Note: the PDK is modified. The flow below ran on ASAP7 with modified .lib files, in which the cells' delays, pin capacitances and power were randomly rescaled. The results are therefore not those of the original ASAP7. The other PDK files (.lef, .gds, wire RC) are unchanged.

### src/rtl/rpm_display.sv
// Binary RPM value to three-digit BCD (shift-add-3), shown on a multiplexed
// active-low seven-segment display with leading-zero blanking.
module rpm_display #(
  parameter int REFRESH_DIV = 50000
) (
  input  logic        clk,
  input  logic        reset,
  input  logic [7:0]  data_RPM,
  output logic [6:0]  seg,
  output logic [2:0]  an,
  output logic [11:0] bcd,
  output logic        busy
);

  localparam int CW = (REFRESH_DIV > 1) ? $clog2(REFRESH_DIV) : 1;

  typedef enum logic [1:0] {IDLE, SHIFT, DONE} state_t;

  state_t      state, state_nx;
  logic [7:0]  last_val, last_nx;
  logic [7:0]  bin_sr, bin_nx;
  logic [11:0] acc, acc_nx, acc_adj;
  logic [11:0] bcd_nx;
  logic [2:0]  iter, iter_nx;

  logic [CW-1:0] rcnt;
  logic [1:0]    idx;
  logic [3:0]    digit;
  logic          blank;
  logic [2:0]    an_nx;

  function automatic logic [11:0] add3(input logic [11:0] a);
    logic [11:0] r;
    for (int i = 0; i < 3; i++)
      r[4*i +: 4] = (a[4*i +: 4] >= 4'd5) ? a[4*i +: 4] + 4'd3 : a[4*i +: 4];
    return r;
  endfunction

  function automatic logic [6:0] seg7(input logic [3:0] d);
    case (d)
      4'd0:    seg7 = 7'h40;
      4'd1:    seg7 = 7'h79;
      4'd2:    seg7 = 7'h24;
      4'd3:    seg7 = 7'h30;
      4'd4:    seg7 = 7'h19;
      4'd5:    seg7 = 7'h12;
      4'd6:    seg7 = 7'h02;
      4'd7:    seg7 = 7'h78;
      4'd8:    seg7 = 7'h00;
      4'd9:    seg7 = 7'h10;
      default: seg7 = 7'h7F;
    endcase
  endfunction

  assign busy    = (state != IDLE);
  assign acc_adj = add3(acc);

  always_ff @(posedge clk) begin
    if (reset) begin
      state    <= IDLE;
      last_val <= '0;
      bin_sr   <= '0;
      acc      <= '0;
      iter     <= '0;
      bcd      <= '0;
    end else begin
      state    <= state_nx;
      last_val <= last_nx;
      bin_sr   <= bin_nx;
      acc      <= acc_nx;
      iter     <= iter_nx;
      bcd      <= bcd_nx;
    end
  end

  always_comb begin
    state_nx = state;
    last_nx  = last_val;
    bin_nx   = bin_sr;
    acc_nx   = acc;
    iter_nx  = iter;
    bcd_nx   = bcd;
    case (state)
      IDLE: begin
        // input is only looked at here, so changes mid-conversion wait their turn
        if (data_RPM != last_val) begin
          last_nx  = data_RPM;
          bin_nx   = data_RPM;
          acc_nx   = '0;
          iter_nx  = '0;
          state_nx = SHIFT;
        end
      end
      SHIFT: begin
        {acc_nx, bin_nx} = {acc_adj[10:0], bin_sr, 1'b0};
        iter_nx = iter + 3'd1;
        if (iter == 3'd7) state_nx = DONE;
      end
      DONE: begin
        bcd_nx   = acc;
        state_nx = IDLE;
      end
      default: state_nx = IDLE;
    endcase
  end

  always_ff @(posedge clk) begin
    if (reset) begin
      rcnt <= '0;
      idx  <= '0;
    end else if (rcnt == CW'(REFRESH_DIV - 1)) begin
      rcnt <= '0;
      idx  <= (idx == 2'd2) ? 2'd0 : idx + 2'd1;
    end else begin
      rcnt <= rcnt + 1'b1;
    end
  end

  // digit select with leading-zero blanking; units always lit
  always_comb begin
    digit = bcd[3:0];
    blank = 1'b0;
    an_nx = 3'b110;
    case (idx)
      2'd1: begin
        digit = bcd[7:4];
        blank = (bcd[11:8] == 4'd0) && (bcd[7:4] == 4'd0);
        an_nx = 3'b101;
      end
      2'd2: begin
        digit = bcd[11:8];
        blank = (bcd[11:8] == 4'd0);
        an_nx = 3'b011;
      end
      default: ;
    endcase
  end

  always_ff @(posedge clk) begin
    if (reset) begin
      an  <= 3'b111;
      seg <= 7'h7F;
    end else begin
      an  <= an_nx;
      seg <= blank ? 7'h7F : seg7(digit);
    end
  end

endmodule

### config.mk
export PLATFORM = asap7
export DESIGN_NAME = rpm_display
export DESIGN_NICKNAME = d
export VERILOG_FILES = /design/src/rtl/rpm_display.sv
export SDC_FILE = /design/constraint.sdc
export NUM_CORES = 1
export LEC_CHECK = 0
export ABC_AREA = 0
export BUFFER_PORTS_ARGS = -buffer_cell BUFx2_ASAP7_75t_R
export CORE_AREA = 1.5 1.5 10.2 11.3
export CORNER = WC
export DETAILED_ROUTE_END_ITERATION = 12
export DIE_AREA = 0 0 11.7 12.8
export PLACE_DENSITY = 0.88
export SYNTH_ARGS = -nofsm -noshare
export SYNTH_HDL_FRONTEND = slang
export SYNTH_SLANG_ARGS = --single-unit
export WC_NLDM_LIB_FILES = /design/modified/asap7sc7p5t_AO_RVT_SS_nldm_211120.lib /design/modified/asap7sc7p5t_INVBUF_RVT_SS_nldm_220122.lib /design/modified/asap7sc7p5t_OA_RVT_SS_nldm_211120.lib /design/modified/asap7sc7p5t_SIMPLE_RVT_SS_nldm_211120.lib /design/modified/asap7sc7p5t_SEQ_RVT_SS_nldm_220123.lib
### constraint.sdc
# times in ps, capacitances in fF
create_clock -name clk -period 1370 [get_ports clk]
set_input_delay 68.5 -clock clk [delete_from_list [all_inputs] [get_ports clk]]
set_output_delay 68.5 -clock clk [all_outputs]
set_load 5 [all_outputs]
### asap7_excerpts/config.mk
# Some lines of asap7/config.mk
# A value set with ?= is a default, which the design's own settings replace.
export DONT_USE_CELLS          = *x1p*_ASAP7* *xp*_ASAP7*
export DONT_USE_CELLS          += SDF* ICG*
export IO_PLACER_H             ?= M4
export IO_PLACER_V             ?= M5
export MIN_ROUTING_LAYER       ?= M2
export MIN_CLK_ROUTING_LAYER   ?= M4
export MAX_ROUTING_LAYER       ?= M7
### asap7_excerpts/tech.lef
# Some lines of asap7/lef/asap7_tech_1x_201209.lef
LAYER M1
  TYPE ROUTING ;
  DIRECTION VERTICAL ;
  PITCH 0.036 ;
  WIDTH 0.018 ;
END M1
LAYER M2
  TYPE ROUTING ;
  DIRECTION HORIZONTAL ;
  WIDTH 0.018 ;
  PITCH 0.045 0.036 ;
END M2
LAYER M3
  TYPE ROUTING ;
  DIRECTION VERTICAL ;
  PITCH 0.036 ;
  WIDTH 0.018 ;
END M3
LAYER M4
  TYPE ROUTING ;
  DIRECTION HORIZONTAL ;
  PITCH 0.048 ;
  WIDTH 0.024 ;
END M4
LAYER M5
  TYPE ROUTING ;
  DIRECTION VERTICAL ;
  PITCH 0.048 ;
  WIDTH 0.024 ;
END M5
LAYER M6
  TYPE ROUTING ;
  DIRECTION HORIZONTAL ;
  PITCH 0.064 ;
  WIDTH 0.032 ;
END M6
LAYER M7
  TYPE ROUTING ;
  DIRECTION VERTICAL ;
  PITCH 0.064 ;
  WIDTH 0.032 ;
  TYPE ROUTING ;
  DIRECTION VERTICAL ;
END M7
# Some lines of asap7/lef/asap7sc7p5t_28_R_1x_220121a.lef
SITE asap7sc7p5t
  CLASS CORE ;
  SIZE 0.054 BY 0.270 ;
END asap7sc7p5t
### asap7_excerpts/setRC.tcl
# Some lines of asap7/setRC.tcl
# Resistance in kohm and capacitance in fF, per um of wire. Final timing uses extracted values instead.
set_layer_rc -layer M2 -resistance 4.62311E-02 -capacitance 1.84542E-01
set_layer_rc -layer M3 -resistance 3.63251E-02 -capacitance 1.53955E-01
set_layer_rc -layer M4 -resistance 2.03083E-02 -capacitance 1.89434E-01
set_layer_rc -layer M5 -resistance 1.93005E-02 -capacitance 1.71593E-01
set_layer_rc -layer M6 -resistance 1.18619E-02 -capacitance 1.76146E-01
set_layer_rc -layer M7 -resistance 1.25311E-02 -capacitance 1.47030E-01
set_wire_rc -signal -resistance 3.23151E-02 -capacitance 1.73323E-01
set_wire_rc -clock -resistance 5.13971E-02 -capacitance 1.44549E-01
### asap7_excerpts/modified/cells.lib
/* modified .lib: these are not the original PDK's values */
/* An excerpt, not the whole library; the values are the modified ones that the flow read. Cells:
   for some kinds of gate, the type with the most total area after synthesis of run 1. It also
   covers part of the worst setup path after layout of run 1. Delay tables are given for some arcs
   of that path, cut to the rows and columns near its slews and loads. Of an arc's conditions, only
   those that set its delay on the path are kept. The other tables are samples, cut to their first
   index points. All files have the units and conditions of the first. Other cells, attributes and
   tables are omitted. */
/* /design/modified/asap7sc7p5t_AO_RVT_SS_nldm_211120.lib (modified) */
library (asap7sc7p5t_AO_RVT_SS_nldm_211120) {
  delay_model : table_lookup;
  capacitive_load_unit (1,ff);
  leakage_power_unit : "1pW";
  time_unit : "1ps";
  voltage_unit : "1V";
  input_threshold_pct_fall : 50;
  input_threshold_pct_rise : 50;
  nom_voltage : 0.63;
  output_threshold_pct_fall : 50;
  output_threshold_pct_rise : 50;
  slew_lower_threshold_pct_fall : 10;
  slew_lower_threshold_pct_rise : 10;
  slew_upper_threshold_pct_fall : 90;
  slew_upper_threshold_pct_rise : 90;
  lu_table_template (delay_template_7x7_x1) {
    variable_1 : input_net_transition;
    variable_2 : total_output_net_capacitance;
  }
  cell (AO21x1_ASAP7_75t_R) {
    area : 0.08748;
    leakage_power () {
      value : 638.228;
    }
    pin (Y) {
      direction : output;
      function : "(A1 * A2) + (B)";
      timing () {
        related_pin : "A1";
        timing_sense : positive_unate;
        timing_type : combinational;
        cell_rise (delay_template_7x7_x1) {
          index_1 ("5, 10, 20");
          index_2 ("0.72, 1.44, 2.88");
          values ( \
            "25.021, 30.3453, 40.1547", \
            "26.3014, 31.6289, 41.4369", \
            "28.7779, 34.0706, 43.8818" \
          );
        }
      }
    }
    pin (A1) {
      direction : input;
      capacitance : 0.663713;
    }
    pin (A2) {
      direction : input;
      capacitance : 0.681445;
    }
    pin (B) {
      direction : input;
      capacitance : 0.682592;
    }
  }
}
/* /design/modified/asap7sc7p5t_INVBUF_RVT_SS_nldm_220122.lib (modified) */
library (asap7sc7p5t_INVBUF_RVT_SS_nldm_211120) {
  lu_table_template (delay_template_7x7_x1) {
    variable_1 : input_net_transition;
    variable_2 : total_output_net_capacitance;
  }
  cell (BUFx2_ASAP7_75t_R) {
    area : 0.0729;
    leakage_power () {
      value : 905.232;
    }
    pin (Y) {
      direction : output;
      function : "A";
      timing () {
        related_pin : "A";
        timing_sense : positive_unate;
        timing_type : combinational;
        cell_rise (delay_template_7x7_x1) {
          index_1 ("5, 10");
          index_2 ("1.44, 2.88");
          values ( \
            "22.4545, 27.3284", \
            "24.1999, 29.0956" \
          );
        }
      }
    }
    pin (A) {
      direction : input;
      capacitance : 0.643255;
    }
  }
  cell (INVx1_ASAP7_75t_R) {
    area : 0.04374;
    leakage_power () {
      value : 417.223;
    }
    pin (Y) {
      direction : output;
      function : "!A";
      timing () {
        related_pin : "A";
        timing_sense : negative_unate;
        timing_type : combinational;
        cell_rise (delay_template_7x7_x1) {
          index_1 ("5, 10, 20");
          index_2 ("0.72, 1.44");
          values ( \
            "12.9168, 19.0103", \
            "15.2172, 21.3526", \
            "19.773, 26.0374" \
          );
        }
      }
    }
    pin (A) {
      direction : input;
      capacitance : 0.688732;
    }
  }
}
/* /design/modified/asap7sc7p5t_OA_RVT_SS_nldm_211120.lib (modified) */
library (asap7sc7p5t_OA_RVT_SS_nldm_211120) {
  lu_table_template (delay_template_7x7_x1) {
    variable_1 : input_net_transition;
    variable_2 : total_output_net_capacitance;
  }
  power_lut_template (power_template_7x7_x1) {
    variable_1 : input_transition_time;
    variable_2 : total_output_net_capacitance;
  }
  cell (OA211x2_ASAP7_75t_R) {
    area : 0.11664;
    leakage_power () {
      value : 1503.96;
    }
    pin (Y) {
      direction : output;
      function : "(A1 * B * C) + (A2 * B * C)";
      timing () {
        related_pin : "A1";
        timing_sense : positive_unate;
        timing_type : combinational;
        cell_rise (delay_template_7x7_x1) {
          index_1 ("5, 10");
          index_2 ("1.44, 2.88");
          values ( \
            "45.779, 53.6737", \
            "47.4579, 55.3332" \
          );
        }
      }
      internal_power () {
        related_pin : "C";
        when : "(!A1 * A2 * B)";
        rise_power (power_template_7x7_x1) {
          index_1 ("5, 10");
          index_2 ("1.44, 2.88, 5.76");
          values ( \
            "0.149972, 0.153902, 0.15949", \
            "0.149267, 0.153209, 0.158849" \
          );
        }
      }
    }
    pin (A1) {
      direction : input;
      capacitance : 0.574698;
    }
    pin (A2) {
      direction : input;
      capacitance : 0.611382;
    }
    pin (B) {
      direction : input;
      capacitance : 0.463476;
    }
    pin (C) {
      direction : input;
      capacitance : 0.476448;
    }
  }
}
/* /design/modified/asap7sc7p5t_SIMPLE_RVT_SS_nldm_211120.lib (modified) */
library (asap7sc7p5t_SIMPLE_RVT_SS_nldm_211120) {
  lu_table_template (delay_template_7x7_x1) {
    variable_1 : input_net_transition;
    variable_2 : total_output_net_capacitance;
  }
  power_lut_template (power_template_7x7_x1) {
    variable_1 : input_transition_time;
    variable_2 : total_output_net_capacitance;
  }
  cell (AND2x2_ASAP7_75t_R) {
    area : 0.08748;
    pin (Y) {
      direction : output;
      function : "(A * B)";
      timing () {
        related_pin : "B";
        timing_sense : positive_unate;
        timing_type : combinational;
        cell_rise (delay_template_7x7_x1) {
          index_1 ("20, 40, 80");
          index_2 ("1.44, 2.88");
          values ( \
            "27.933, 32.7496", \
            "33.2813, 38.0782", \
            "41.1133, 46.0518" \
          );
        }
      }
    }
    pin (A) {
      direction : input;
      capacitance : 0.474346;
    }
    pin (B) {
      direction : input;
      capacitance : 0.519811;
    }
  }
  cell (AND3x1_ASAP7_75t_R) {
    area : 0.08748;
    leakage_power () {
      value : 1251.47;
    }
    pin (Y) {
      direction : output;
      function : "(A * B * C)";
    }
    pin (A) {
      direction : input;
      capacitance : 0.581588;
    }
    pin (B) {
      direction : input;
      capacitance : 0.541801;
    }
    pin (C) {
      direction : input;
      capacitance : 0.540964;
    }
  }
  cell (MAJx2_ASAP7_75t_R) {
    area : 0.13122;
    leakage_power () {
      value : 2044.89;
    }
    pin (Y) {
      direction : output;
      function : "(A * B) + (A * C) + (B * C)";
      timing () {
        related_pin : "A";
        timing_sense : positive_unate;
        timing_type : combinational;
        cell_rise (delay_template_7x7_x1) {
          index_1 ("5, 10");
          index_2 ("1.44, 2.88");
          values ( \
            "48.5163, 57.5272", \
            "50.8502, 59.836" \
          );
        }
      }
    }
    pin (A) {
      direction : input;
      capacitance : 0.494733;
    }
    pin (B) {
      direction : input;
      capacitance : 0.931145;
    }
    pin (C) {
      direction : input;
      capacitance : 0.785533;
    }
  }
  cell (NAND2x1_ASAP7_75t_R) {
    area : 0.08748;
    leakage_power () {
      value : 622.139;
    }
    pin (Y) {
      direction : output;
      function : "(!A) + (!B)";
      timing () {
        related_pin : "A";
        timing_sense : negative_unate;
        timing_type : combinational;
        cell_rise (delay_template_7x7_x1) {
          index_1 ("5, 10, 20");
          index_2 ("0.72, 1.44");
          values ( \
            "12.9827, 17.0994", \
            "14.4088, 18.5608", \
            "17.4771, 21.6039" \
          );
        }
      }
      internal_power () {
        related_pin : "B";
        rise_power (power_template_7x7_x1) {
          index_1 ("5, 10, 20");
          index_2 ("0.72, 1.44");
          values ( \
            "0.188897, 0.194806", \
            "0.181139, 0.188538", \
            "0.175115, 0.179106" \
          );
        }
      }
    }
    pin (A) {
      direction : input;
      capacitance : 1.13763;
    }
    pin (B) {
      direction : input;
      capacitance : 1.13707;
    }
  }
  cell (NOR2x1_ASAP7_75t_R) {
    area : 0.08748;
    leakage_power () {
      value : 622.164;
    }
    pin (Y) {
      direction : output;
      function : "(!A * !B)";
      timing () {
        related_pin : "A";
        timing_sense : negative_unate;
        timing_type : combinational;
        cell_rise (delay_template_7x7_x1) {
          index_1 ("5, 10");
          index_2 ("0.72, 1.44, 2.88");
          values ( \
            "12.8291, 17.1072, 25.57", \
            "14.3307, 18.6405, 27.1381" \
          );
        }
      }
    }
    pin (A) {
      direction : input;
      capacitance : 0.808576;
    }
    pin (B) {
      direction : input;
      capacitance : 0.821862;
    }
  }
  cell (OR3x1_ASAP7_75t_R) {
    area : 0.08748;
    leakage_power () {
      value : 564.818;
    }
    pin (Y) {
      direction : output;
      function : "(A) + (B) + (C)";
    }
    pin (A) {
      direction : input;
      capacitance : 0.543687;
    }
    pin (B) {
      direction : input;
      capacitance : 0.505794;
    }
    pin (C) {
      direction : input;
      capacitance : 0.50631;
    }
  }
  cell (OR4x1_ASAP7_75t_R) {
    area : 0.10206;
    pin (Y) {
      direction : output;
      function : "(A) + (B) + (C) + (D)";
      timing () {
        related_pin : "C";
        timing_sense : positive_unate;
        timing_type : combinational;
        cell_fall (delay_template_7x7_x1) {
          index_1 ("40, 80, 160");
          index_2 ("1.44, 2.88, 5.76, 11.52");
          values ( \
            "102.005, 117.07, 141.961, 186.031", \
            "111.705, 126.856, 151.934, 196.094", \
            "125.397, 141.346, 167.25, 212.362" \
          );
        }
      }
      timing () {
        related_pin : "D";
        timing_sense : positive_unate;
        timing_type : combinational;
        cell_fall (delay_template_7x7_x1) {
          index_1 ("40, 80, 160, 320");
          index_2 ("0.72, 1.44, 2.88");
          values ( \
            "93.7088, 103.133, 118.163", \
            "101.877, 111.422, 126.507", \
            "112.083, 122.112, 137.872", \
            "127.302, 138.045, 154.792" \
          );
        }
      }
    }
    pin (A) {
      direction : input;
      capacitance : 0.548448;
    }
    pin (B) {
      direction : input;
      capacitance : 0.504781;
    }
    pin (C) {
      direction : input;
      capacitance : 0.500794;
    }
    pin (D) {
      direction : input;
      capacitance : 0.519697;
    }
  }
  cell (OR5x1_ASAP7_75t_R) {
    area : 0.11664;
    pin (Y) {
      direction : output;
      function : "(A) + (B) + (C) + (D) + (E)";
      timing () {
        related_pin : "E";
        timing_sense : positive_unate;
        timing_type : combinational;
        cell_fall (delay_template_7x7_x1) {
          index_1 ("20, 40, 80");
          index_2 ("1.44, 2.88, 5.76, 11.52");
          values ( \
            "120.384, 137.037, 163.963, 210.032", \
            "124.973, 141.669, 168.562, 214.657", \
            "132.645, 149.273, 176.216, 222.368" \
          );
        }
      }
    }
    pin (A) {
      direction : input;
      capacitance : 0.478227;
    }
    pin (B) {
      direction : input;
      capacitance : 0.430392;
    }
    pin (C) {
      direction : input;
      capacitance : 0.428862;
    }
    pin (D) {
      direction : input;
      capacitance : 0.430129;
    }
    pin (E) {
      direction : input;
      capacitance : 0.466953;
    }
  }
  cell (XOR2x2_ASAP7_75t_R) {
    area : 0.16038;
    leakage_power () {
      value : 2929.46;
    }
    pin (Y) {
      direction : output;
      function : "(A * !B) + (!A * B)";
      timing () {
        related_pin : "B";
        timing_sense : negative_unate;
        timing_type : combinational;
        when : "A";
        cell_rise (delay_template_7x7_x1) {
          index_1 ("40, 80, 160");
          index_2 ("1.44, 2.88");
          values ( \
            "90.4993, 99.5088", \
            "105.455, 114.442", \
            "126.608, 135.697" \
          );
        }
      }
    }
    pin (A) {
      direction : input;
      capacitance : 0.931981;
    }
    pin (B) {
      direction : input;
      capacitance : 0.991272;
    }
  }
}
/* /design/modified/asap7sc7p5t_SEQ_RVT_SS_nldm_220123.lib (modified) */
library (asap7sc7p5t_SEQ_RVT_SS_nldm_220123) {
  lu_table_template (delay_template_7x7) {
    variable_1 : input_net_transition;
    variable_2 : total_output_net_capacitance;
  }
  power_lut_template (passive_power_template_7x1) {
    variable_1 : input_transition_time;
  }
  cell (DFFHQNx1_ASAP7_75t_R) {
    area : 0.2916;
    leakage_power () {
      value : 1416.71;
    }
    pin (QN) {
      direction : output;
      function : "IQN";
      timing () {
        related_pin : "CLK";
        timing_sense : non_unate;
        timing_type : rising_edge;
        cell_fall (delay_template_7x7) {
          index_1 ("40, 80");
          index_2 ("1.44, 2.88, 5.76, 11.52");
          values ( \
            "93.0868, 106.695, 126.513, 158.956", \
            "104.142, 117.745, 137.561, 170.015" \
          );
        }
      }
    }
    pin (CLK) {
      direction : input;
      capacitance : 0.446638;
      internal_power () {
        when : "(!D * !QN)";
        fall_power (passive_power_template_7x1) {
          index_1 ("5, 10");
          values ( \
            "0.509971, 0.507595" \
          );
        }
      }
    }
    pin (D) {
      direction : input;
      capacitance : 0.524726;
    }
    ff (IQN,IQNN) {
      clocked_on : "CLK";
      next_state : "!D";
    }
  }
}
# results with the modified .lib
# After elaboration in Yosys (flattened, before gate mapping)
# Memories as Yosys holds them, arrays and structs flattened. A register that Yosys moved wholly into a read port is not among the register bits.
# Cells that the tools add are included.
# Widths: inputs -> output; s select.
dict set report word_totals {
  rom_bits 112
  regBits 66
  mem_count 1
  wordCells 55
  out_inout_bits 23
}
# memory depth width rd rd_clocked_by_memory_dff wr line
set memory_table {}
lappend memory_table {{(no name shown)} 16 7 1 1 0 40} ;# case (d)
dict set report op_classes {
  n_lt_le_gt_ge 3
  n_addsub 6
  mux 16
  eq_ne 9
  reduce_logical 11
}
# op count
set op_table {}
lappend op_table {{$pmux 12 s2} 1}
lappend op_table {{$add 16x1->16 const B} 1}
lappend op_table {{$eq 16x16->1 const B} 1}
lappend op_table {{$pmux 8 s2} 1}
lappend op_table {{$ge 4x3->1 const B} 3}
lappend op_table {{$mux 12} 1}
lappend op_table {{$pmux 3 s2} 2}
lappend op_table {{$add 4x2->4 const B} 2}
lappend op_table {{$logic_not 4->1} 2}
lappend op_table {{$mux 4} 2}
lappend op_table {{$mux 8} 1}
lappend op_table {{$ne 8x8->1} 1}
lappend op_table {{$pmux 4 s2} 1}
lappend op_table {{$mux 2} 3}
lappend op_table {{$mux 3} 2}
lappend op_table {{$reduce_and 2->1} 3}
lappend op_table {{$eq 2x1->1 const B} 2}
lappend op_table {{$eq 2x2->1 const B} 2}
lappend op_table {{$ne 2x2->1 const B} 2}
lappend op_table {{$pmux 2 s2} 1}
lappend op_table {{$reduce_bool 2->1} 2}
lappend op_table {{$reduce_or 2->1} 2}
lappend op_table {{$add 3x1->3 const B} 1}
lappend op_table {{$add 3x2->3 const B} 1}
lappend op_table {{5 further kinds} 5}

# Longest topological paths before layout
# Gate-level depths: netlist of run 1.
dict set report logic_depth {
  ltp_word 4
  ltp_mapped 7
  depth_no_buf 5
}

# Worst setup path before layout of run 1
# Ideal clock, no wire load.
dict set report synth_timing {
  kind {register to register}
  startpoint {register rcnt[0]}
  endpoint {register rcnt[15]}
  arrival_ps 608.9
  setup_time_ps 28.7
  path_stages_with_launch 7
  setup_slack_ps 732.4
  required_time_ps 1341.3
  cell_sequence {DFFHQNx1 OR5x1 BUFx2 OR4x1 OR4x1 XOR2x2 AND2x2}
}
dict set report synth_via {
  elab_chain_len 2
  elab_cells_between_ends 3
  classes_between {1 x add/sub; 1 x eq/ne; 1 x reduce/logical}
}
# element line
set synth_lines {}
lappend synth_lines {{from (decl)} 26} ;# logic [CW-1:0] rcnt;
lappend synth_lines {{from (signal assigned)} 115} ;# rcnt <= rcnt + 1'b1;
lappend synth_lines {{parallel branches: the longest is 2 deep, another holds $add 16x1->16} --}
# Several ways; the timed one is not identified.
# A chain may end at the register's enable or synchronous reset.

# Worst setup path after layout of run 1
# Ends and elaborated chain as after synthesis.

# Use of the excerpt's cells after synthesis of run 1
# cell_type count total_area_um2
set synth_cell_usage {}
lappend synth_cell_usage {DFFHQNx1 73 21.287}
lappend synth_cell_usage {OA211x2 38 4.432}
lappend synth_cell_usage {NAND2x1 41 3.587}
lappend synth_cell_usage {XOR2x2 14 2.245}
lappend synth_cell_usage {AO21x1 24 2.100}
lappend synth_cell_usage {OR3x1 23 2.012}
lappend synth_cell_usage {INVx1 45 1.968}
lappend synth_cell_usage {BUFx2 23 1.677}
lappend synth_cell_usage {AND3x1 19 1.662}
lappend synth_cell_usage {AND2x2 17 1.487}
lappend synth_cell_usage {NOR2x1 16 1.400}
lappend synth_cell_usage {OR4x1 7 0.714}
lappend synth_cell_usage {OR5x1 2 0.233}
lappend synth_cell_usage {MAJx2 1 0.131}
lappend synth_cell_usage {{other types (15)} 56 7.057}
lappend synth_cell_usage {{all cells} 399 51.992}

# Worst setup path after layout of run 1, arc by arc
# Extracted parasitics: loads include the wires, and delays are computed at the effective capacitance, not at the whole load.
dict set report layout_path_start {
  kind {register to register}
  launch_clk_at_ps 92.0
}
# cell_type pins edge_in_out input_wire_delay_ps in_slew_ps fanout load_fF cell_delay_ps
set layout_arcs {}
lappend layout_arcs {DFFHQNx1 {CLK -> QN} {rise -> fall} 0.0 51.0 6 4.67 121.8}
lappend layout_arcs {OR5x1 {E -> Y} {fall -> fall} 0.3 78.3 7 5.52 173.2}
lappend layout_arcs {OR4x1 {C -> Y} {fall -> fall} 0.5 115.1 5 4.21 144.7}
lappend layout_arcs {OR4x1 {D -> Y} {fall -> fall} 0.6 91.3 2 1.68 115.3}
lappend layout_arcs {XOR2x2 {B -> Y} {fall -> rise} 0.2 50.3 1 0.55 88.8}
lappend layout_arcs {AND2x2 {B -> Y} {rise -> rise} 0.0 21.4 1 0.56 25.4}
dict set report layout_path_end {
  arrival_ps 762.7
  required_time_ps 1448.6
  setup_slack_ps 685.9
}

# results with the modified .lib
==> reports/metrics.csv, run 1 <==
metric;value;unit
Hold Buf Count CTS;0;
first-pass GRT wire length;1390;um
setup bufs post-CTS;0;
Die Span X;11.70;um
largest cells by area after synthesis;DFFHQNx1, OA211x2, NAND2x1, XOR2x2, AO21x1;
synth unique cells;29;
syn_nets;409;
total track usage;6.856;%
Fill cells;405;
RSZ-0062 raised after global routing;no;
# clock sinks;73;
CTS buffer count;9;
CTS H-tree lvls;3;
I/O pins;33;
Longest Clk Path Bufs;2;
CP Max Fanout;7;
die area;149.8;um2
fmax;1462;MHz
Hold Crit Start;data_RPM[0];
Layout Area Growth over Synthesis;8.021;%
FP Rows;35;
placed cell count;481;
share of layout cells above drive strength 1;33.96;%
Post-Syn Area;51.99;um2
Vias;3458;
initial cell density of the core;63.68;%
PwrDens;1716;nW/um2
startpoint types;flop;
Placer Congestion;0.5421;
total of max-cap violations;0;
register clock-pin slew on the reported worst setup and hold paths;52;ps
clock skew;9.138;ps
CORE AREA;81.65;um2
drt drc;0;
largest net degree at the start of global routing;39;
hpwl dp;600.6;um
Slew @ Worst Pin;274.7;ps
Setup TNS;0;ps
post-DR wirelength/cell;1.658;um
Setup-failing EPs final;0;
TritonCTS clock tree;done;
worst hold stages;2;
DR pass1 iterations;4;
fin nets;432;
Post-synth ARST share;0;%
Antenna Cells;0;
fin worst setup slack;685.9;ps
fin crit share;49.93;%
Slew Limit Headroom;14.16;%
final cell count without fillers;497;
Detailed Route WL;824;um
critical path endpoint category;flop;
Syn Inst Count;399;
Worst Path Class, Setup;reg -> reg;
Cell Area, Placed;54.92;um2
pre-CTS setup slack;690.8;ps
drt first-iter violations;82;
Fin. Hold Viols;0;
CTS root buf;BUFx2;
worst r2r src;rcnt[0]$_SDFF_PP0_;
Synth top area share;40.94;%
Crit path required time;1449;ps
worst skew pair latency;93;ps
post-route ant nets;0;
grt ovf;0;
P_leak;416.2;nW
post-route cell area;56.16;um2
r2r setup slk;686;ps
WP data arrival;763;ps
Synth Register Bits;73;
Min-Delay Path Class;in -> reg;
area leader, netlist;DFFHQNx1;
Hold Path End;bin_sr[0]$_SDFFE_PP0P_;
port bufs;32;
fin crit period;684.1;ps
Hold WS;8.631;ps
max-slew violations;0;
Top FF cell, synth;DFFHQNx1;
Post-CTS Resized;0;
Die H;12.80;um
Peak VDD IR;0.6371;mV
vias in the first global route;3259;
yosys warns;1;
status;finished, final reports clean;
Avg Cell Area, Syn;0.1303;um2
part of the Yosys area used for sequential elements;40.94;%
cells on worst reg2reg path;5;
RR Endpoint;rcnt[15]$_SDFF_PP0_;
vias per inst;6.958;
-- how the worst max path moves through the flow --
| stage | start | cells after the start | end | slack (ps) |
|---|---|---|---|---|
| finish | rcnt[0]$_SDFF_PP0_ | 5 | rcnt[15]$_SDFF_PP0_ | 686 |
| global route | rcnt[0]$_SDFF_PP0_ | 5 | rcnt[15]$_SDFF_PP0_ | 667 |
| CTS | rcnt[0]$_SDFF_PP0_ | 5 | rcnt[15]$_SDFF_PP0_ | 688 |
| detailed placement | rcnt[0]$_SDFF_PP0_ | 5 | rcnt[15]$_SDFF_PP0_ | 691 |
| global placement | rcnt[0]$_SDFF_PP0_ | 5 | rcnt[15]$_SDFF_PP0_ | 702 |
| floorplan | rcnt[0]$_SDFF_PP0_ | 6 | rcnt[15]$_SDFF_PP0_ | 732 |
-- state kept, by name, summed over array words and instances (netlist names) --
signal and count:
acc 12, an 3, bcd 12, bin_sr 8, idx 2, iter 3, last_val 8, rcnt 16
seg 7, state 2
-- power breakdown --
group / switching, W / internal, W
clock: 0.0000170 / 0.0000107
combinational: 0.00000439 / 0.00000513
sequential: 0.00000139 / 0.0000573
total: 0.0000228 / 0.0000732
-- layer usage --
metal	wire length [um]	GRT usage, %	share of wire, %
M2	312	14.47	38
M6	0	0	0
M5	21	1.937	2.5
M4	56	2.060	6.8
M3	433	14.68	53
M7	0	0	0
-- synth_stat cells (6+ instances only) --
| master | count |
|---|---|
| DFFHQNx1 | 73 |
| AND2x2 | 17 |
| AO21x1 | 24 |
| BUFx2 | 23 |
| AND4x1 | 9 |
| OR4x1 | 7 |
| NOR2x1 | 16 |
| OA211x2 | 38 |
| INVx1 | 45 |
| XOR2x2 | 14 |
| OR3x1 | 23 |
| AND3x1 | 19 |
| OR2x2 | 7 |
| AO32x1 | 6 |
| OAI21x1 | 11 |
| OA21x2 | 6 |
| NAND2x1 | 41 |
-- cell families after synthesis --
group / after synthesis / synth area share (%)
and+or+nand+nor: 142 / 24.51
AOI/OAI and AO/OA: 98 / 22.04
DFF: 73 / 40.94
buffers and inverters: 68 / 7.011
xor gates and xnor gates: 17 / 5.244
adders and majority gates: 1 / 0.2524
-- area by class of cell --
cell class / instances / area [um2] / area share, %
Tap cell: 70 / 2.041 / 3.634
Clock buffer: 13 / 1.050 / 1.869
Sequential cell: 73 / 21.29 / 37.90
Inverter: 45 / 1.983 / 3.531
Clock inverter: 3 / 0.1895 / 0.3375
Timing Repair Buffer: 35 / 2.552 / 4.543
Multi-Input combinational cell: 258 / 27.06 / 48.18
-- cell usage in the layout (no fill, tap or decap), types with 9 or more instances in the layout --
| master | synthesis | layout |
|---|---|---|
| DFFHQNx1 | 73 | 73 |
| BUFx2 | 23 | 47 |
| INVx1 | 45 | 44 |
| NAND2x1 | 41 | 41 |
| OA211x2 | 38 | 38 |
| AO21x1 | 24 | 24 |
| OR3x1 | 23 | 23 |
| AND3x1 | 19 | 19 |
| AND2x2 | 17 | 17 |
| NOR2x1 | 16 | 16 |
| XOR2x2 | 14 | 14 |
| OAI21x1 | 11 | 11 |
| AND4x1 | 9 | 9 |
-- worst max-delay path, cell delays in order (launching register included) --
cell and delay (ps):
DFFHQNx1 122, OR5x1 173, OR4x1 145, OR4x1 115, XOR2x2 89, AND2x2 25
-- per-stage QoR --
step	utilization, %	power [W]
finish	68.79	0.00009639
global route	68.79	0.00009843
CTS	68.79	0.00009651
detailed placement	67.27	0.00007095
global placement	67.27	0.00007080
floorplan	-	0.00006952
Note: power is estimated with default switching activity, not from simulation.
==> run 2: changes to the inputs <==
--- a/config.mk
+++ b/config.mk
@@ -7,11 +7,11 @@
 export LEC_CHECK = 0
 export ABC_AREA = 0
 export BUFFER_PORTS_ARGS = -buffer_cell BUFx2_ASAP7_75t_R
-export CORE_AREA = 1.5 1.5 10.2 11.3
+export CORE_AREA = 1.5 1.5 10.5 11.6
 export CORNER = WC
 export DETAILED_ROUTE_END_ITERATION = 12
-export DIE_AREA = 0 0 11.7 12.8
-export PLACE_DENSITY = 0.88
+export DIE_AREA = 0 0 12 13.1
+export PLACE_DENSITY = 0.83
 export SYNTH_ARGS = -nofsm -noshare
 export SYNTH_HDL_FRONTEND = slang
 export SYNTH_SLANG_ARGS = --single-unit
==> constraint.sdc (replaced) <==
# times in ps, capacitances in fF
create_clock -name clk -period 680 [get_ports clk]
set_input_delay 34 -clock clk [delete_from_list [all_inputs] [get_ports clk]]
set_output_delay 34 -clock clk [all_outputs]
set_load 5 [all_outputs]
# results with the modified .lib
==> run 2 against run 1 <==
Combinational power grew 110%. Total power grew 100%. First-iteration DRC count down 8.5%. Register-to-register slack worse by 610 ps. Design area grew 2.1%. Clock skew up 1.9 ps. Non-clock buffer count grew 16. Flip-flop and latch count stayed put. Sequential power rose by 100%. Largest cell class unchanged.
==> reports/metrics.csv, run 2 (synthesized netlist as in run 1, its figures left out) <==
metric;value;unit
fin crit period;601.6;ps
largest reg by FF count;rcnt;
fin crit share;88.47;%
drt first-iter violations;75;
M4 wire len;50;um
FP Rows;36;
Crit path required time;773;ps
initial cell density of the core;59.67;%
critical path endpoint category;flop;
CORE AREA;87.13;um2
WL M3;432;um
fin nets;448;
max-slew violations;0;
WP data arrival;694;ps
Antenna Cells;0;
pre-CTS setup slack;88.74;ps
vias per inst;6.751;
worst skew pair latency;96;ps
status;finished, final reports clean;
Setup TNS;0;ps
Fin. Hold Viols;0;
fin worst setup slack;78.44;ps
Layout Area Growth over Synthesis;10.26;%
port bufs;32;
PwrDens;3357;nW/um2
Setup-failing EPs final;0;
# clock sinks;73;
post-route ant nets;0;
share of layout cells above drive strength 1;36.34;%
clock skew;11.00;ps
total of max-cap violations;0;
largest net degree at the start of global routing;32;
register clock-pin slew on the reported worst setup and hold paths;57;ps
hpwl dp;616.2;um
Top Registers;rcnt (16), acc (12), bcd (12);
CP Max Fanout;9;
Post-CTS Resized;0;
max layer used;M5;
Worst Path Class, Setup;reg -> reg;
CTS root buf;BUFx2;
CTS buffer count;9;
TritonCTS clock tree;done;
Min-Delay Path Class;in -> reg;
vias in the first global route;3272;
RSZ-0062 raised after global routing;no;
Longest Clk Path Bufs;2;
Placer Congestion;0.5167;
post-DR wirelength/cell;1.627;um
DR pass1 iterations;4;
Die Span X;12;um
startpoint types;flop;
Slew @ Worst Pin;210.3;ps
total track usage;6.615;%
drt drc;0;
most common cell after layout, fill and taps aside;DFFHQNx1;
I/O pins;33;
Pwr Total;0.0001925;W
P_leak;425.2;nW
Vias;3477;
CTS H-tree lvls;3;
Die H;13.10;um
grt ovf;0;
die area;157.2;um2
Detailed Route WL;838;um
max FFs per register;16;
WL M2;327;um
Hold WS;16.30;ps
most frequent cells in the layout;DFFHQNx1, BUFx2, INVx1, NAND2x1, OA211x2;
fmax;1662;MHz
Peak VDD IR;0.9823;mV
Slew Limit Headroom;34.30;%
first-pass GRT wire length;1397;um
## run 2: final cells by class
type,count,area [um2]
clock buffer,9,0.6561
clock inverter,7,0.5249
fill,464,29.80
inverter,45,1.983
multi-input combinational,258,27.06
sequential,73,21.29
tap,72,2.100
timing repair buffer,51,3.718
## run 2: metal layers
| layer | GRT usage (%) | vias up |
|---|---|---|
| M5 | 2.495 | 0 |
| M7 | 0 | - |
| M2 | 13.78 | 1846 |
| M1 | - | 1460 |
| M3 | 14.24 | 138 |
| M6 | 0 | 0 |
| M4 | 1.586 | 33 |
## run 2: final timing paths
check | startpoint | to | slack [ps] | cells past startpoint
worst min register to register | rcnt[4]$_SDFF_PP0_ | rcnt[4]$_SDFF_PP0_ | 100 | 2
worst max register to register | idx[1]$_SDFFE_PP0P_ | seg[4]$_SDFF_PP1_ | 78 | 5
worst max-delay path | idx[1]$_SDFFE_PP0P_ | seg[4]$_SDFF_PP1_ | 78 | 5
worst min-delay path | data_RPM[4] | last_val[4]$_SDFFE_PP0P_ | 16 | 3
## run 2: timing repair
item                                   CTS  global route
endpoints found under the hold margin   10             0
setup buffers                            0             0
hold buffers                            11             0
## run 2: metrics by stage
| stage | instances | instance area (um2) | util, % |
|---|---|---|---|
| after floorplan | 399 | 51.99 | - |
| after global placement | 488 | 55.35 | 63.52 |
| after detailed placement | 488 | 55.35 | 63.52 |
| after CTS | 515 | 57.33 | 65.80 |
| after global routing | 515 | 57.33 | 65.80 |
| final | 515 | 57.33 | 65.80 |
## run 2: worst max-delay path, stage by stage, from the launching register on
cell and delay, ps:
DFFHQNx1 140, INVx1 91, OA211x2 118, OR4x1 91
AO221x1 77, OR3x1 81
## run 2: power breakdown
part            total, W  switching, W  leakage, nW  internal (W)
sequential      0.000118    0.00000277         88.5      0.000115
clock          0.0000537     0.0000379         8.66     0.0000158
combinational  0.0000204    0.00000907          328     0.0000110
total           0.000192     0.0000498          425      0.000142
==> run 3: changes to the inputs <==
--- a/config.mk
+++ b/config.mk
@@ -11,7 +11,9 @@
 export CORNER = WC
 export DETAILED_ROUTE_END_ITERATION = 12
 export DIE_AREA = 0 0 12 13.1
+export GPL_TIMING_DRIVEN = 0
 export PLACE_DENSITY = 0.83
+export SKIP_LAST_GASP = 1
 export SYNTH_ARGS = -nofsm -noshare
 export SYNTH_HDL_FRONTEND = slang
 export SYNTH_SLANG_ARGS = --single-unit
# results with the modified .lib
==> run 3 against run 2 <==
Non-clock buffer count increased by 14. Final cell count increased by 2.7%. Clock power increased by 12%. Hold slack improved by 0.79 ps. Critical path depth increased by 1. Via count increased by 4.2%. Worst setup slack got worse by 59 ps. Sequential power about the same. Critical path type unchanged. Critical endpoint is now rcnt[15]$_SDFF_PP0_.
==> reports/metrics.csv, run 3 (synthesized netlist as in run 1, its figures left out) <==
metric;value;unit
fin crit share;97.13;%
Layout Area Growth over Synthesis;12.51;%
drt first-iter violations;101;
vias in the first global route;3448;
I/O pins;33;
Antenna Cells;0;
Peak VDD IR;1.231;mV
Vias;3623;
drt drc;0;
Crit path required time;760;ps
fin nets;462;
largest stage delay on the critical path;125;ps
startpoint types;flop;
Fin. Hold Viols;0;
first-pass GRT wire length;1502;um
total track usage;7.074;%
CP bufs+invs;1;
most common cell after layout, fill and taps aside;BUFx2;
CTS root buf;BUFx2;
fin crit period;660.5;ps
CP Max Fanout;7;
Hold WS;17.10;ps
TritonCTS clock tree;done;
post-DR wirelength/cell;1.681;um
Placer Congestion;0.5349;
Longest Clk Path Bufs;2;
Max stage delay cell, worst path;OR4x1;
Setup-failing EPs final;0;
Post-CTS Resized;0;
die area;157.2;um2
Min-Delay Path Class;in -> reg;
Die H;13.10;um
RSZ-0062 raised after global routing;no;
Worst Path Class, Setup;reg -> reg;
Detailed Route WL;889;um
port bufs;32;
CORE AREA;87.13;um2
Top Registers;rcnt (16), acc (12), bcd (12);
CTS buffer count;9;
Die Span X;12;um
fmax;1514;MHz
P_leak;435.6;nW
share of layout cells above drive strength 1;38.07;%
WP data arrival;740;ps
post-route ant nets;0;
worst skew pair latency;94;ps
total of max-cap violations;0;
register clock-pin slew on the reported worst setup and hold paths;53;ps
largest reg by FF count;rcnt;
Slew @ Worst Pin;140.0;ps
footprint of the multi-input gates;27.06;um2
status;finished, final reports clean;
grt ovf;0;
vias per inst;6.849;
Fill cells;472;
max FFs per register;16;
DR pass1 iterations;4;
largest net degree at the start of global routing;13;
Setup TNS;0;ps
most frequent cells in the layout;BUFx2, DFFHQNx1, INVx1, NAND2x1, OA211x2;
CP most frequent cell;OR4x1;
hpwl dp;664.8;um
max-slew violations;0;
initial cell density of the core;59.67;%
CTS H-tree lvls;3;
clock skew;9.707;ps
PwrDens;3415;nW/um2
FP Rows;36;
Top delay family on crit path;simple AND/OR/NAND/NOR gates;
critical path endpoint category;flop;
crit-path cells;OR5x1, BUFx2, OR4x1, OR4x1, XOR2x2, AND2x2;
Seq. cell area;21.29;um2
Slew Limit Headroom;56.24;%
# clock sinks;73;
==> run 3: path summary, 6_finish.rpt <==
check	start	cells after the start	slack, ps	end
worst max-delay path	rcnt[0]$_SDFF_PP0_	6	20	rcnt[15]$_SDFF_PP0_
worst min-delay path	reset	4	17	iter[2]$_SDFFE_PP0P_
worst max register to register	rcnt[0]$_SDFF_PP0_	6	20	rcnt[15]$_SDFF_PP0_
worst min register to register	rcnt[4]$_SDFF_PP0_	2	100	rcnt[4]$_SDFF_PP0_
==> run 3: per-stage QoR <==
stage          total power, W  instances  worst slack [ps]  utilization (%)  cell area (um2)
2_1_floorplan       0.0001397        399             42.39                -            51.99
3_3_place_gp        0.0001432        503             28.56            64.76            56.42
3_5_place_dp        0.0001436        503             23.19            64.76            56.42
4_1_cts             0.0002001        529             20.11            67.14            58.50
5_1_grt             0.0002046        529             5.553            67.14            58.50
6_report            0.0001998        529             19.55            67.14            58.50
==> run 3: cell type report <==
class,instances,share of cell area [%]
well taps,72,3.589
inverters,45,3.365
clock buffers,12,1.820
plain buffers,23,2.866
multi-input cells,258,46.26
clock inverters,4,0.4736
flip-flops and latches,73,36.39
repair buffers,42,5.234
==> run 3: repair_timing <==
item,CTS,global route
setup buffers,0,0
hold buffers,10,0
endpoints found under the hold margin,10,0
==> run 3: report_power, final <==
part / switching (W) / internal (W)
registers: 0.00000251 / 0.000115
clock network: 0.0000366 / 0.0000234
logic: 0.00000979 / 0.0000116
==> run 3: metal layers <==
metal	track usage, %	routed length, um
M2	14.98	334
M3	15.50	465
M4	1.462	63
M5	2.309	26
M6	0	0
M7	0	0
==> run 3: worst reg2reg max path: stages (launching register included) <==
cell and delay, ps:
DFFHQNx1 122, OR5x1 122, BUFx2 47, OR4x1 126
OR4x1 115, XOR2x2 90, AND2x2 26
